`config.mk`:
```
export PLATFORM = ihp-sg13g2
export DESIGN_NAME = mc_control
export DESIGN_NICKNAME = d
export VERILOG_FILES = /design/src/rtl/mc_control.sv
export SDC_FILE = /design/constraint.sdc
export NUM_CORES = 1
export LEC_CHECK = 0
export ABC_CLOCK_PERIOD_IN_PS = 1200
export BUFFER_PORTS_ARGS = -buffer_cell sg13g2_buf_2
export CAP_MARGIN = 10
export CORE_MARGIN = 20
export CORE_UTILIZATION = 30
export DETAILED_ROUTE_END_ITERATION = 10
export GPL_TIMING_DRIVEN = 0
export SETUP_SLACK_MARGIN = 0.4
export SLEW_MARGIN = 20
export SYNTH_ARGS = -nofsm -noshare
export SYNTH_HDL_FRONTEND = slang
export SYNTH_SLANG_ARGS = --single-unit
```
`constraint.sdc`:
```
create_clock -name clk -period 1.2 [get_ports clk]
set_clock_uncertainty 0.1 [all_clocks]
set_input_delay 0 -clock clk [delete_from_list [all_inputs] [get_ports clk]]
set_output_delay 0 -clock clk [all_outputs]
set_load 0.02 [all_outputs]
```
`src/rtl/mc_control.sv`:
```
// Multi-cycle control unit: sequences each instruction through
// FETCH/DECODE/EXEC/MEM/WB (plus MDWAIT for multu/div) and drives the
// datapath selects, write strobes and a retired-instruction counter.
module mc_control #(
  parameter int MUL_CYCLES = 4,
  parameter int DIV_CYCLES = 16,
  parameter int RET_W      = 32
) (
  input  logic             clk,
  input  logic             rst_n,
  input  logic [5:0]       opcode,
  input  logic [5:0]       func,
  input  logic             zero,
  input  logic             mem_ready,
  output logic             ir_we,
  output logic             pc_we,
  output logic             c1,
  output logic             c2,
  output logic             c3,
  output logic             c4,
  output logic [2:0]       cA,
  output logic [1:0]       cB,
  output logic [1:0]       cmul,
  output logic             dmem_we,
  output logic             reg_we,
  output logic             md_busy,
  output logic             illegal,
  output logic [2:0]       state,
  output logic [RET_W-1:0] retired
);

  localparam int MD_MAX = (MUL_CYCLES > DIV_CYCLES) ? MUL_CYCLES : DIV_CYCLES;
  localparam int CNT_W  = $clog2(MD_MAX + 1);

  typedef enum logic [2:0] {
    S_FETCH  = 3'd0,
    S_DECODE = 3'd1,
    S_EXEC   = 3'd2,
    S_MEM    = 3'd3,
    S_WB     = 3'd4,
    S_MDWAIT = 3'd5
  } state_e;

  typedef enum logic [3:0] {
    CL_RES, CL_LUI, CL_ADDIU, CL_ADD, CL_LW, CL_SW,
    CL_BEQ, CL_J, CL_MULTU, CL_DIV
  } class_e;

  state_e            stateQ, stateD;
  class_e            classQ, classD, decClass;
  logic [CNT_W-1:0]  cntQ, cntD;
  logic [RET_W-1:0]  retQ;

  // Classify the instruction currently presented by the IR.
  always_comb begin
    decClass = CL_RES;
    case (opcode)
      6'b000000: begin
        case (func)
          6'b100000: decClass = CL_ADD;
          6'b011001: decClass = CL_MULTU;
          6'b011010: decClass = CL_DIV;
          default:   decClass = CL_RES;
        endcase
      end
      6'b001111: decClass = CL_LUI;
      6'b001001: decClass = CL_ADDIU;
      6'b100011: decClass = CL_LW;
      6'b101011: decClass = CL_SW;
      6'b000100: decClass = CL_BEQ;
      6'b000010: decClass = CL_J;
      default:   decClass = CL_RES;
    endcase
  end

  // State, class, wait counter and retired counter registers.
  always_ff @(posedge clk or negedge rst_n) begin
    if (!rst_n) begin
      stateQ <= S_FETCH;
      classQ <= CL_RES;
      cntQ   <= '0;
      retQ   <= '0;
    end else begin
      stateQ <= stateD;
      classQ <= classD;
      cntQ   <= cntD;
      if (pc_we) retQ <= retQ + 1'b1;
    end
  end

  // Next-state logic; the class is captured only in DECODE.
  always_comb begin
    stateD = stateQ;
    classD = classQ;
    cntD   = cntQ;
    case (stateQ)
      S_FETCH: if (mem_ready) stateD = S_DECODE;
      S_DECODE: begin
        classD = decClass;
        case (decClass)
          CL_J, CL_RES: stateD = S_FETCH;
          CL_MULTU: begin
            cntD   = CNT_W'(MUL_CYCLES);
            stateD = S_MDWAIT;
          end
          CL_DIV: begin
            cntD   = CNT_W'(DIV_CYCLES);
            stateD = S_MDWAIT;
          end
          default: stateD = S_EXEC;
        endcase
      end
      S_EXEC: begin
        case (classQ)
          CL_LW, CL_SW:              stateD = S_MEM;
          CL_LUI, CL_ADDIU, CL_ADD:  stateD = S_WB;
          default:                   stateD = S_FETCH;
        endcase
      end
      S_MEM: if (mem_ready) stateD = (classQ == CL_LW) ? S_WB : S_FETCH;
      S_WB: stateD = S_FETCH;
      S_MDWAIT: begin
        cntD = cntQ - 1'b1;
        if (cntQ == CNT_W'(1)) stateD = S_FETCH;
      end
      default: stateD = S_FETCH;
    endcase
  end

  // Strobes and next-PC select; forced low while reset is asserted.
  always_comb begin
    ir_we   = 1'b0;
    pc_we   = 1'b0;
    dmem_we = 1'b0;
    reg_we  = 1'b0;
    md_busy = 1'b0;
    illegal = 1'b0;
    cB      = 2'b00;
    if (rst_n) begin
      case (stateQ)
        S_FETCH: ir_we = mem_ready;
        S_DECODE: begin
          if (decClass == CL_J) begin
            pc_we = 1'b1;
            cB    = 2'b10;
          end else if (decClass == CL_RES) begin
            pc_we   = 1'b1;
            illegal = 1'b1;
          end
        end
        S_EXEC: begin
          if (classQ == CL_BEQ) begin
            pc_we = 1'b1;
            cB    = zero ? 2'b01 : 2'b00;
          end
        end
        S_MEM: begin
          if (classQ == CL_SW) begin
            dmem_we = mem_ready;
            pc_we   = mem_ready;
          end
        end
        S_WB: begin
          reg_we = 1'b1;
          pc_we  = 1'b1;
        end
        S_MDWAIT: begin
          md_busy = 1'b1;
          pc_we   = (cntQ == CNT_W'(1));
        end
        default: ;
      endcase
    end
  end

  // Datapath selects decoded from the latched class.
  always_comb begin
    c1   = (classQ == CL_LUI) || (classQ == CL_ADDIU) ||
           (classQ == CL_LW)  || (classQ == CL_SW);
    c2   = (classQ == CL_ADD);
    c3   = (classQ == CL_LUI);
    c4   = (classQ == CL_LW);
    cA   = 3'b000;
    cmul = 2'b00;
    case (classQ)
      CL_ADDIU, CL_LW, CL_SW: cA = 3'b010;
      CL_LUI:                 cA = 3'b001;
      CL_ADD:                 cA = 3'b100;
      default:                cA = 3'b000;
    endcase
    if (classQ == CL_MULTU) cmul = 2'b01;
    else if (classQ == CL_DIV) cmul = 2'b10;
  end

  assign state   = stateQ;
  assign retired = retQ;

endmodule

```
Yosys cells after proc, flatten, opt, wreduce, memory -nomap -nowiden --
Cells that the tools add are included.
Operators by class: add/sub/neg operators 2, $mul 0, div/mod/pow operators 0, $lt $le $gt $ge 0, equality and inequality tests 30, shifts and indexed selects 0, multiplexer cells 36, bitwise logic cells 0, reduce and logical (&&, ||, !) cells 14
Operators with widths (count):
- adder 32 x 1 -> 32 bit (second input constant) | 1
- case mux 4 bit (7 select lines) | 1
- case mux 5 bit (2 select lines) | 2
- equality test 6 bit (second input constant) | 3
- 2-to-1 mux 1 bit | 18
- equality test 4 x 3 -> 1 bit (second input constant) | 4
- equality test 4 bit (second input constant) | 4
- case mux 3 bit (5 select lines) | 1
- equality test 6 x 4 -> 1 bit (second input constant) | 2
- equality test 6 x 5 -> 1 bit (second input constant) | 2
- 2-to-1 mux 3 bit | 4
- case mux 3 bit (2 select lines) | 2
- case mux 4 bit (3 select lines) | 1
- case mux 3 bit (3 select lines) | 1
- equality test 4 x 2 -> 1 bit (second input constant) | 2
- 2-to-1 mux 2 bit | 4
- equality test 3 x 2 -> 1 bit (second input constant) | 2
- equality test 3 bit (second input constant) | 2
- equality test 6 x 2 -> 1 bit (second input constant) | 1
- equality test 6 x 3 -> 1 bit (second input constant) | 1
- zero test 6 bit | 1
- inequality test 2 bit (second input constant) | 3
- OR reduction 2 bit | 3
- OR reduction 3 bit | 2
- 13 further kinds | 15
Storage, ports and cells: flip-flop bits (word level) 44, bits in latches 0, RAM bits 0, bits in read-only memories 0, output and inout port bits 52, memories kept 0

Logic depth before layout (Yosys ltp) --
Gate-level depths: netlist of run 1.
depth in word-level cells 8, gate-level depth with buffers 9

Least setup slack after synthesis of run 1 --
No wires, ideal clock.
path type register -> register, from reg stateQ[1], in the netlist state[1], to reg retQ[0], in the netlist retired[0], data arrival time 1.283 ns, required time 0.977 ns, setup slack -0.306 ns, stages on the path, launching flop included 8, path buffers 1, period minus slack after synthesis 1.506 ns, path through dfrbpq_1 -> nand2b_1 -> or4_1 -> nand3b_1 -> o21ai_1 -> buf_8 -> nand2_1 -> xnor2_1
Between the ends: word-level cells in the longest chain between the ends 3, elaborated cells on any way between the ends 7, those cells by class eq/ne: 5; mux: 2
RTL lines:
- start: declaration | RTL line 49 | state_e stateQ, stateD;
- start signal: assignment | RTL line 84 | stateQ <= stateD;
- equality test 3 bit, or another cell as far along | RTL line 140 | case (stateQ)
- case mux 1 bit (5 select lines) (*) | RTL line 140
- 2-to-1 mux 1 bit (*) | RTL line 139 | if (rst_n) begin
- via pc_we | RTL line 16 | output logic pc_we,
- end signal: assignment | RTL line 87 | if (pc_we) retQ <= retQ + 1'b1;
- end: declaration | RTL line 52 | logic [RET_W-1:0] retQ;
The timed path passes the listed nets; every way through them passes the cells marked *. A chain may end at the register's enable or synchronous reset.

Worst setup path in the final report of run 1 --
from reg stateQ[0], in the netlist state[0], to out cB[1]
Between the ends: word-level cells in the longest chain between the ends 3, elaborated cells on any way between the ends 4, those cells by class eq/ne: 2; mux: 2
RTL lines:
- equality test 3 x 2 -> 1 bit or equality test 3 x 1 -> 1 bit (tied branches) | RTL line 140
- case mux 2 bit (2 select lines) (*) | RTL line 140
- 2-to-1 mux 2 bit (*) | RTL line 139
- end: declaration | RTL line 22 | output logic [1:0] cB,
Every way passes the cells marked *; elsewhere a longest branch is shown, timed or not.

==> run metrics, run 1 <==
CP max-delay cell=dfrbpq_2; Post-CTS Hold Buffers=5; Pleak=593.1 nW; Synth Cell Area=5111 µm²; CP max FO=3; YS warnings=1; most frequent cells in the layout=buf_2 (74), buf_1 (61), a21oi_2 (34); Max Freq=604.2 MHz; sequential share of the synthesized area=42.17%; Slew @ Worst Pin=0.2462 ns; row cnt=33; RSZ-0062 raised after global routing=yes; pin count of the biggest net entering global routing=9; outcome=finished with violations; Final ANT Viol Nets=0; synthesized flop and latch total=44; fin crit share=137.9%; max-fanout violation count=0; number of port buffers=67; Synth Instances=314; Hold Crit Start=func[0]; Hold Path Stages=4; Tap Cells=0; Area Growth Syn to Fin=54.56%; post-synth net total=330; mean area per synthesized cell=16.28 µm²; worst-path cell chain=buf_8, buf_16, nor2b_2, nand3_1, buf_1, buf_1, buf_1, buf_2, buf_1, buf_1, buf_1, buf_2, nor2_2, buf_8; TritonCTS clock tree=built; Final WS setup=-0.4551 ns; die area=29,080 µm²; Antenna diodes=0; placed cells=400; Tot GR Track Use=6.179%; CTS root buf=buf_4; arrival time worst endpoint=1.56 ns; Pwr Density=870.3 nW/µm²; H-tree levels=3; FF-to-FF Start=state[0]; Finished Layout Cells=499; IR drop worst, VDD=14.81 mV; proportion of layout cells with a drive suffix above 1=44.09%; Final Max Tran Viols=0; chip height=170.5 µm; # setup viols final=40; max_slew headroom=90.18%; clock slew at reported path FFs=0.06 ns; Simple-Gate Fraction of Synth Area=26.38%; top-area cell type share of the netlist area=42.17%; drt wl/cell=27.80 µm; buffers from clock root to sink, at most=2; largest cells by area after synthesis=dfrbpq_1 (42%), xor2_1 (8.8%), a21oi_2 (5.4%); initial core utilization=31.50%; initial antenna violation count=0; CTS buffer count=9; R2R cell count=12; CP required=1.10 ns; violated checks=hold timing, setup timing; I/O Pins=68; CP most frequent cell=buf_1; hold crit path type=in -> reg; Compound-Gate Fraction of Synth Area=13.81%; First-pass DRT Iterations=4; core area=16,230 µm²; WHS=-0.05674 ns; initial DRC count=158; Max Cap Violations=0; critical path class=reg -> out; main combinational cell family by area after synthesis=simple AND/OR/NAND/NOR gates; nets=510; Residual DRC=0; vias in the first global route=2,960; critical path's largest stage delay=0.20 ns; chip width=170.5 µm; first-pass GRT wire length=20.22 mm; Via density=6.062; reg2reg end=retired[29]; Clock Sinks=44; most common cell after layout, fill and taps aside=buf_2; Overflow after GRT=0; synth unique cells=34; pre-CTS WS=-0.7769 ns; via count=3,025; Reg2Reg Setup Slack=-0.43 ns; end of the worst hold path=classQ[1]; worst skew pair latency=0.24 ns; Crit. End Element=primary output; startpoint types=flip-flop; XOR/XNOR share of the synthesized area=9.940%; Detail Placement HPWL=8.612 mm; dominant synthesized flop cell=dfrbpq_1; final WL=13.87 mm; mux contribution to synthesized area=0.3550%; final worst path period need=1.655 ns; GPL Wtd Cong=0.5067; Synth area leader=dfrbpq_1; Hold Fails Final Rpt=1
[kinds of logic after synthesis]
logic type / after synthesis
AO/OA/AOI/OAI: 63
multiplexers: 1
flip-flops: 44
buffers and inverters: 30
AND/OR/NAND/NOR: 141
XOR/XNOR: 35
[sequential cells by signal, indices dropped and copies added (netlist names)]
signal   count
cntQ         5
state        3
classQ       4
retired     32
[critical path: cells and delay by family, from the launching register on]
kind                   cells  cell delay (ns)
buffers and inverters     11             0.81
and+or+nand+nor            3             0.30
DFF                        1             0.20
[what timing repair did]
item / 4_1_cts / 5_1_grt
endpoints found under the setup margin: 69 / 65
pin swaps: 57 / 9
gates resized for setup: 99 / 35
setup buffers: 69 / 9
hold endpoints to repair: 4 / 1
[per-stage QoR]
stage	power, mW	setup TNS, ns	utilization (%)	hold slack, ns	instance area [µm²]
after global placement	4.497	-17.38	36.23	0.1151	5879
final	6.875	-15.82	48.69	-0.05674	7900
after floorplan	3.961	-3.973	-	-0.02136	5271
after global routing	7.155	-19.02	48.69	-0.06045	7900
after detailed placement	4.582	-23.37	37.08	0.1143	6017
after CTS	6.429	-13.16	46.89	-0.06787	7608
[final cells by class]
type	count	area (µm²)
Fill cell	911	8326
Multi-Input combinational cell	240	2827
Timing Repair Buffer	169	2263
Sequential cell	44	2186
Buffer	16	324.8
Clock buffer	12	152.4
Inverter	14	125.2
Clock inverter	4	21.77
[worst max path at each step]
| stage | startpoint | endpoint | slack [ns] | depth (start not counted) |
|---|---|---|---|---|
| after floorplan | state[1] | retired[0] | -0.15 | 7 |
| after global placement | rst_n | retired[24] | -0.52 | 8 |
| after detailed placement | state[2] | retired[10] | -0.78 | 10 |
| after CTS | state[0] | cB[1] | -0.40 | 14 |
| after global routing | state[0] | illegal | -0.55 | 12 |
| final | state[0] | cB[1] | -0.46 | 14 |
[synth_stat cells (8+ instances only)]
library cell and n:
nand3_1 20, nand4_1 8, dfrbpq_1 44, a21oi_1 20
inv_1 14, xor2_1 31, nor3_1 17, a21oi_2 19
o21ai_1 14, and2_1 11, nor2_1 19, nand2b_1 11
nand2_1 19
[report_power, final]
part / switching [mW] / internal, mW
logic: 1.52 / 1.98
clock network: 0.378 / 0.314
registers: 0.231 / 2.45
total: 2.13 / 4.74
[layer usage]
metal	GRT usage [%]	part of all wire [%]	wire length [µm]
Metal2	16.02	54	7494
Metal3	9.246	41	5750
Metal4	0.2844	4.5	626
Metal5	0	0.014	2
No activity file was read; power rests on OpenSTA's default activity.
==> run 2, diff against run 1 <==
--- a/config.mk
+++ b/config.mk
@@ -12,6 +12,7 @@
 export CORE_UTILIZATION = 30
 export DETAILED_ROUTE_END_ITERATION = 10
 export GPL_TIMING_DRIVEN = 0
+export REMOVE_ABC_BUFFERS = 1
 export SETUP_SLACK_MARGIN = 0.4
 export SLEW_MARGIN = 20
 export SYNTH_ARGS = -nofsm -noshare
==> constraint.sdc (replaced) <==
create_clock -name clk -period 1.2 [get_ports clk]
set_clock_uncertainty 0.1 [all_clocks]
set_input_delay 0 -clock clk [delete_from_list [all_inputs] [get_ports clk]]
set_output_delay 0 -clock clk [all_outputs]
set_load 0.005 [all_outputs]
==> run metrics, run 2 (synthesized netlist as in run 1, its figures left out) <==
CP required=1.21 ns; Antenna diodes=0; most frequent cells in the layout=buf_2 (86), buf_1 (65), dfrbpq_1 (37); R2R cell count=17; Pwr Density=831.8 nW/µm²; number of flip-flops in the largest register=32; initial antenna violation count=0; GPL Wtd Cong=0.4907; final worst path period need=1.696 ns; Detail Placement HPWL=8.182 mm; max-fanout violation count=0; Post-CTS Hold Buffers=4; DP Area=5587 µm²; most common cell after layout, fill and taps aside=buf_2; initial DRC count=138; # setup viols final=42; IR drop worst, VDD=7.159 mV; final non-filler cell area=7524 µm²; via count=2,942; Overflow after GRT=0; proportion of layout cells with a drive suffix above 1=40.96%; vias in the first global route=2,803; Clock Sinks=44; Hold Fails Final Rpt=1; Slew @ Worst Pin=0.2642 ns; chip width=170.5 µm; fin crit share=141.3%; First-pass DRT Iterations=4; H-tree levels=3; TritonCTS clock tree=built; core area=16,230 µm²; Area Growth Syn to Fin=47.21%; Finished Layout Cells=498; Psw=1.857 mW; hold crit path type=in -> reg; Final ANT Viol Nets=0; Tot GR Track Use=5.712%; critical path class=reg -> reg; Fill cells=963; buffers from clock root to sink, at most=2; WHS=-0.02878 ns; Metal4 routed WL=776 µm; row cnt=33; chip height=170.5 µm; nets=512; Final WS setup=-0.4956 ns; worst skew pair latency=0.23 ns; Detail Route Metal3 WL=5.108 mm; CTS buffer count=9; violated checks=hold timing, setup timing; pin count of the biggest net entering global routing=9; Max Cap Violations=0; I/O Pins=68; Via density=5.908; wl on Metal2=7.402 mm; first-pass GRT wire length=18.82 mm; RSZ-0062 raised after global routing=yes; Reg power frac=43.2%; combinational power share=46.7%; CTS root buf=buf_4; Residual DRC=0; number of port buffers=67; Crit. End Element=flip-flop; final WL=13.29 mm; Final Max Tran Viols=0; max_slew headroom=89.46%; placed cells=388; Sw Ratio=29.66%; startpoint types=flip-flop; clock share of power=10.1%; Hold Path Stages=4; CP max FO=4; clock slew at reported path FFs=0.05 ns; Max Freq=589.8 MHz; max layer used=Metal4; die area=29,080 µm²; Tap Cells=0; arrival time worst endpoint=1.71 ns; drt wl/cell=26.68 µm; outcome=finished with violations; P_int=4.401 mW; Pleak=600.6 nW; initial core utilization=31.50%
## run 2: changes by cell type in the layout (fill, tap and decap cells not counted), moves of 2 or more
| cell | delta |
|---|---|
| buf_1 | +4 |
| inv_1 | +2 |
| and4_2 | +2 |
| dfrbpq_1 | +10 |
| buf_8 | -11 |
| buf_16 | -4 |
| and4_1 | -2 |
| dfrbpq_2 | -10 |
| buf_2 | +12 |
## run 2: final timing paths
check / from / endpoint / slack [ns]
max: state[2] / retired[9] / -0.50
min: func[0] / classQ[1] / -0.03
max reg2reg: state[2] / retired[9] / -0.50
min reg2reg: retired[31] / retired[31] / 0.18
max in group asynchronous: rst_n / retired[29] / 0.57
min in group asynchronous: rst_n / state[2] / 0.05
## run 2: through the flow
| step | hold WS [ns] | utilization, % | TNS (ns) | setup WS [ns] | power, mW |
|---|---|---|---|---|---|
| detailed placement | 0.09087 | 34.43 | -25.18 | -1.010 | 4.049 |
| CTS | -0.02327 | 41.88 | -10.16 | -0.4039 | 5.420 |
| finish | -0.02878 | 46.37 | -13.63 | -0.4956 | 6.259 |
| global placement | 0.08963 | 33.40 | -41.61 | -1.444 | 3.958 |
| global route | -0.01932 | 46.37 | -17.17 | -0.6161 | 6.554 |
| floorplan | -0.04596 | - | -24.92 | -0.9703 | 3.448 |
## run 2: cell type report
type	instances	area, µm²	share of cell area [%]
Clock buffer	9	130.6	1.736
Clock inverter	4	21.77	0.2894
Inverter	14	107.1	1.423
Multi-Input combinational cell	240	2821	37.50
Sequential cell	44	2168	28.82
Timing Repair Buffer	187	2275	30.24
## run 2: metal layers
layer   vias up  global-route usage (%)
Metal3      114                   8.302
Metal1     1505                       -
Metal4        0                  0.2528
Metal5        -                       0
Metal2     1323                   15.13
## run 2: what timing repair did
item / 4_1_cts / 5_1_grt
resized for setup: 97 / 60
setup endpoints to repair: 63 / 62
setup buffers: 64 / 29
hold endpoints to repair: 3 / 1
pin swaps: 26 / 26
## run 2: critical path, stage by stage (launching register included)
cell and delay, ns:
dfrbpq_2 0.21, buf_8 0.09, inv_8 0.02, nand3_1 0.11, nor3_2 0.10, nand3_1 0.09
buf_4 0.10, buf_1 0.07, buf_1 0.07, buf_1 0.07, buf_1 0.06, buf_1 0.06
buf_1 0.06, buf_1 0.06, buf_1 0.07, buf_2 0.08, a21oi_2 0.06, xor2_1 0.10
## run 2: power by group through the flow
stage                     clock [mW]  combinational (mW)  sequential, mW
final                          0.632                2.92            2.70
after global routing           0.717                3.10            2.74
after CTS                      0.649                2.08            2.69
after detailed placement           0                1.35            2.69
after global placement             0                1.22            2.74
after floorplan                    0               0.770            2.68
==> run 3, diff against run 2 <==
--- a/config.mk
+++ b/config.mk
@@ -5,13 +5,14 @@
 export SDC_FILE = /design/constraint.sdc
 export NUM_CORES = 1
 export LEC_CHECK = 0
-export ABC_CLOCK_PERIOD_IN_PS = 1200
+export ABC_CLOCK_PERIOD_IN_PS = 2000
 export BUFFER_PORTS_ARGS = -buffer_cell sg13g2_buf_2
 export CAP_MARGIN = 10
 export CORE_MARGIN = 20
-export CORE_UTILIZATION = 30
+export CORE_UTILIZATION = 55
 export DETAILED_ROUTE_END_ITERATION = 10
 export GPL_TIMING_DRIVEN = 0
+export PLACE_DENSITY = 0.81
 export REMOVE_ABC_BUFFERS = 1
 export SETUP_SLACK_MARGIN = 0.4
 export SLEW_MARGIN = 20
==> constraint.sdc (replaced) <==
create_clock -name clk -period 2 [get_ports clk]
set_clock_uncertainty 0.1 [all_clocks]
set_input_delay 0 -clock clk [delete_from_list [all_inputs] [get_ports clk]]
set_output_delay 0 -clock clk [all_outputs]
set_load 0.005 [all_outputs]
==> run metrics, run 3 (synthesized netlist as in run 1, its figures left out) <==
reg2reg end=retired[28]; Tap Cells=0; combinational power share=31.7%; number of flip-flops in the largest register=32; Clock Sinks=44; TritonCTS clock tree=built; initial antenna violation count=0; pre-CTS WS=0.2247 ns; Max Freq=644.7 MHz; CTS root buf=buf_4; CP max FO=5; critical path class=reg -> reg; chip height=136.4 µm; worst-path cell chain=buf_8, nand2b_2, or4_1, a21oi_2, o21ai_1, buf_2, buf_2, a21oi_2, xor2_1; GPL Wtd Cong=0.5597; H-tree levels=3; clock share of power=12.6%; final WL=10.39 mm; wl on Metal2=5.753 mm; Detail Placement HPWL=7.978 mm; chip width=136.4 µm; initial DRC count=158; end of the worst hold path=classQ[3]; max_slew headroom=84.78%; Via density=6.043; drt wl/cell=24.56 µm; worst skew pair latency=0.23 ns; max layer used=Metal4; Residual DRC=0; Reg2Reg Setup Slack=0.45 ns; RSZ-0062 raised after global routing=yes; Hold Path Stages=5; fin crit share=77.56%; Hold Fails Final Rpt=0; buffers from clock root to sink, at most=2; Tot GR Track Use=7.797%; critical path's largest stage delay=0.25 ns; Psw=831.3 µW; Antenna diodes=0; pin count of the biggest net entering global routing=9; arrival time worst endpoint=1.55 ns; P_int=2.074 mW; hold crit path type=in -> reg; # setup viols final=0; core area=8709 µm²; CP max-delay cell=or4_1; final worst path period need=1.551 ns; FF-to-FF Start=state[2]; R2R cell count=9; die area=18,610 µm²; end-of-flow core utilization=69.77%; Final Max Tran Viols=0; Detail Route Metal3 WL=4.427 mm; clock slew at reported path FFs=0.05 ns; Crit. End Element=flip-flop; most common cell after layout, fill and taps aside=buf_2; Metal4 routed WL=209 µm; outcome=finished, final reports clean; Pwr Density=478.2 nW/µm²; Max Cap Violations=0; number of port buffers=67; Hold Crit Start=func[3]; Overflow after GRT=0; CTS buffer count=9; proportion of layout cells with a drive suffix above 1=29.55%; startpoint types=flip-flop; initial core utilization=58.69%; first-pass GRT wire length=16.18 mm; Final ANT Viol Nets=0; nets=437; via count=2,556; Area Growth Syn to Fin=18.89%; First-pass DRT Iterations=4; I/O Pins=68; Reg power frac=55.7%; CP required=2.00 ns; most frequent cells in the layout=buf_2 (74), dfrbpq_1 (39), xor2_1 (31); WHS=0.02024 ns; Pleak=202.0 nW; vias in the first global route=2,571; Slew @ Worst Pin=0.3816 ns; Final WS setup=0.4489 ns; IR drop worst, VDD=5.688 mV; max-fanout violation count=0; Sw Ratio=28.61%; row cnt=24
## run 3: timing repair
action                                 in CTS  in global routing
pin swaps                                   3                  6
setup endpoints to repair                  33                 32
resized for setup                          20                 15
hold buffers                                5                  0
endpoints found under the hold margin       5                  0
setup buffers                               4                 11
## run 3: cell type report
| cell class | count | area [µm²] |
|---|---|---|
| timing repair buffer | 112 | 1061 |
| clock buffer | 9 | 130.6 |
| inverter | 14 | 78.02 |
| sequential | 44 | 2165 |
| multi-input combinational | 240 | 2620 |
| fill | 415 | 2633 |
| clock inverter | 4 | 21.77 |
## run 3: worst max-delay path by stage
stage	start	end	slack, ns
global placement	state[2]	retired[4]	-0.63
detailed placement	state[0]	retired[14]	0.22
CTS	state[0]	pc_we	0.41
floorplan	state[2]	retired[0]	-0.17
global route	state[0]	retired[31]	0.38
finish	state[2]	retired[28]	0.45
## run 3: worst max-delay path, delay by kind of cell, from the launching register on
family	cells	cell delay (ns)
XOR/XNOR	1	0.13
flip-flops	1	0.20
buffers and inverters	3	0.33
AO/OA/AOI/OAI	3	0.28
AND/OR/NAND/NOR	2	0.37
## run 3: layer usage
| layer | up-vias | global-route usage (%) |
|---|---|---|
| Metal5 | - | 0 |
| Metal4 | 0 | 0 |
| Metal3 | 42 | 11.90 |
| Metal2 | 1168 | 20.30 |
| Metal1 | 1346 | - |
## run 3: through the flow
step | power, mW | instance area (µm²) | setup TNS [ns] | std cells
2_1_floorplan | 2.069 | 4812 | -2.661 | 298
3_3_place_gp | 2.363 | 5420 | -13.63 | 365
3_5_place_dp | 2.431 | 5601 | 0 | 390
4_1_cts | 2.838 | 5926 | 0 | 412
5_1_grt | 3.060 | 6076 | 0 | 423
6_report | 2.906 | 6076 | 0 | 423
## run 3: power by group through the flow
stage,clock (mW),sequential (mW),combinational [mW]
finish,0.365,1.62,0.922
global route,0.410,1.64,1.01
CTS,0.376,1.61,0.855
detailed placement,0,1.62,0.814
global placement,0,1.64,0.718
floorplan,0,1.61,0.462
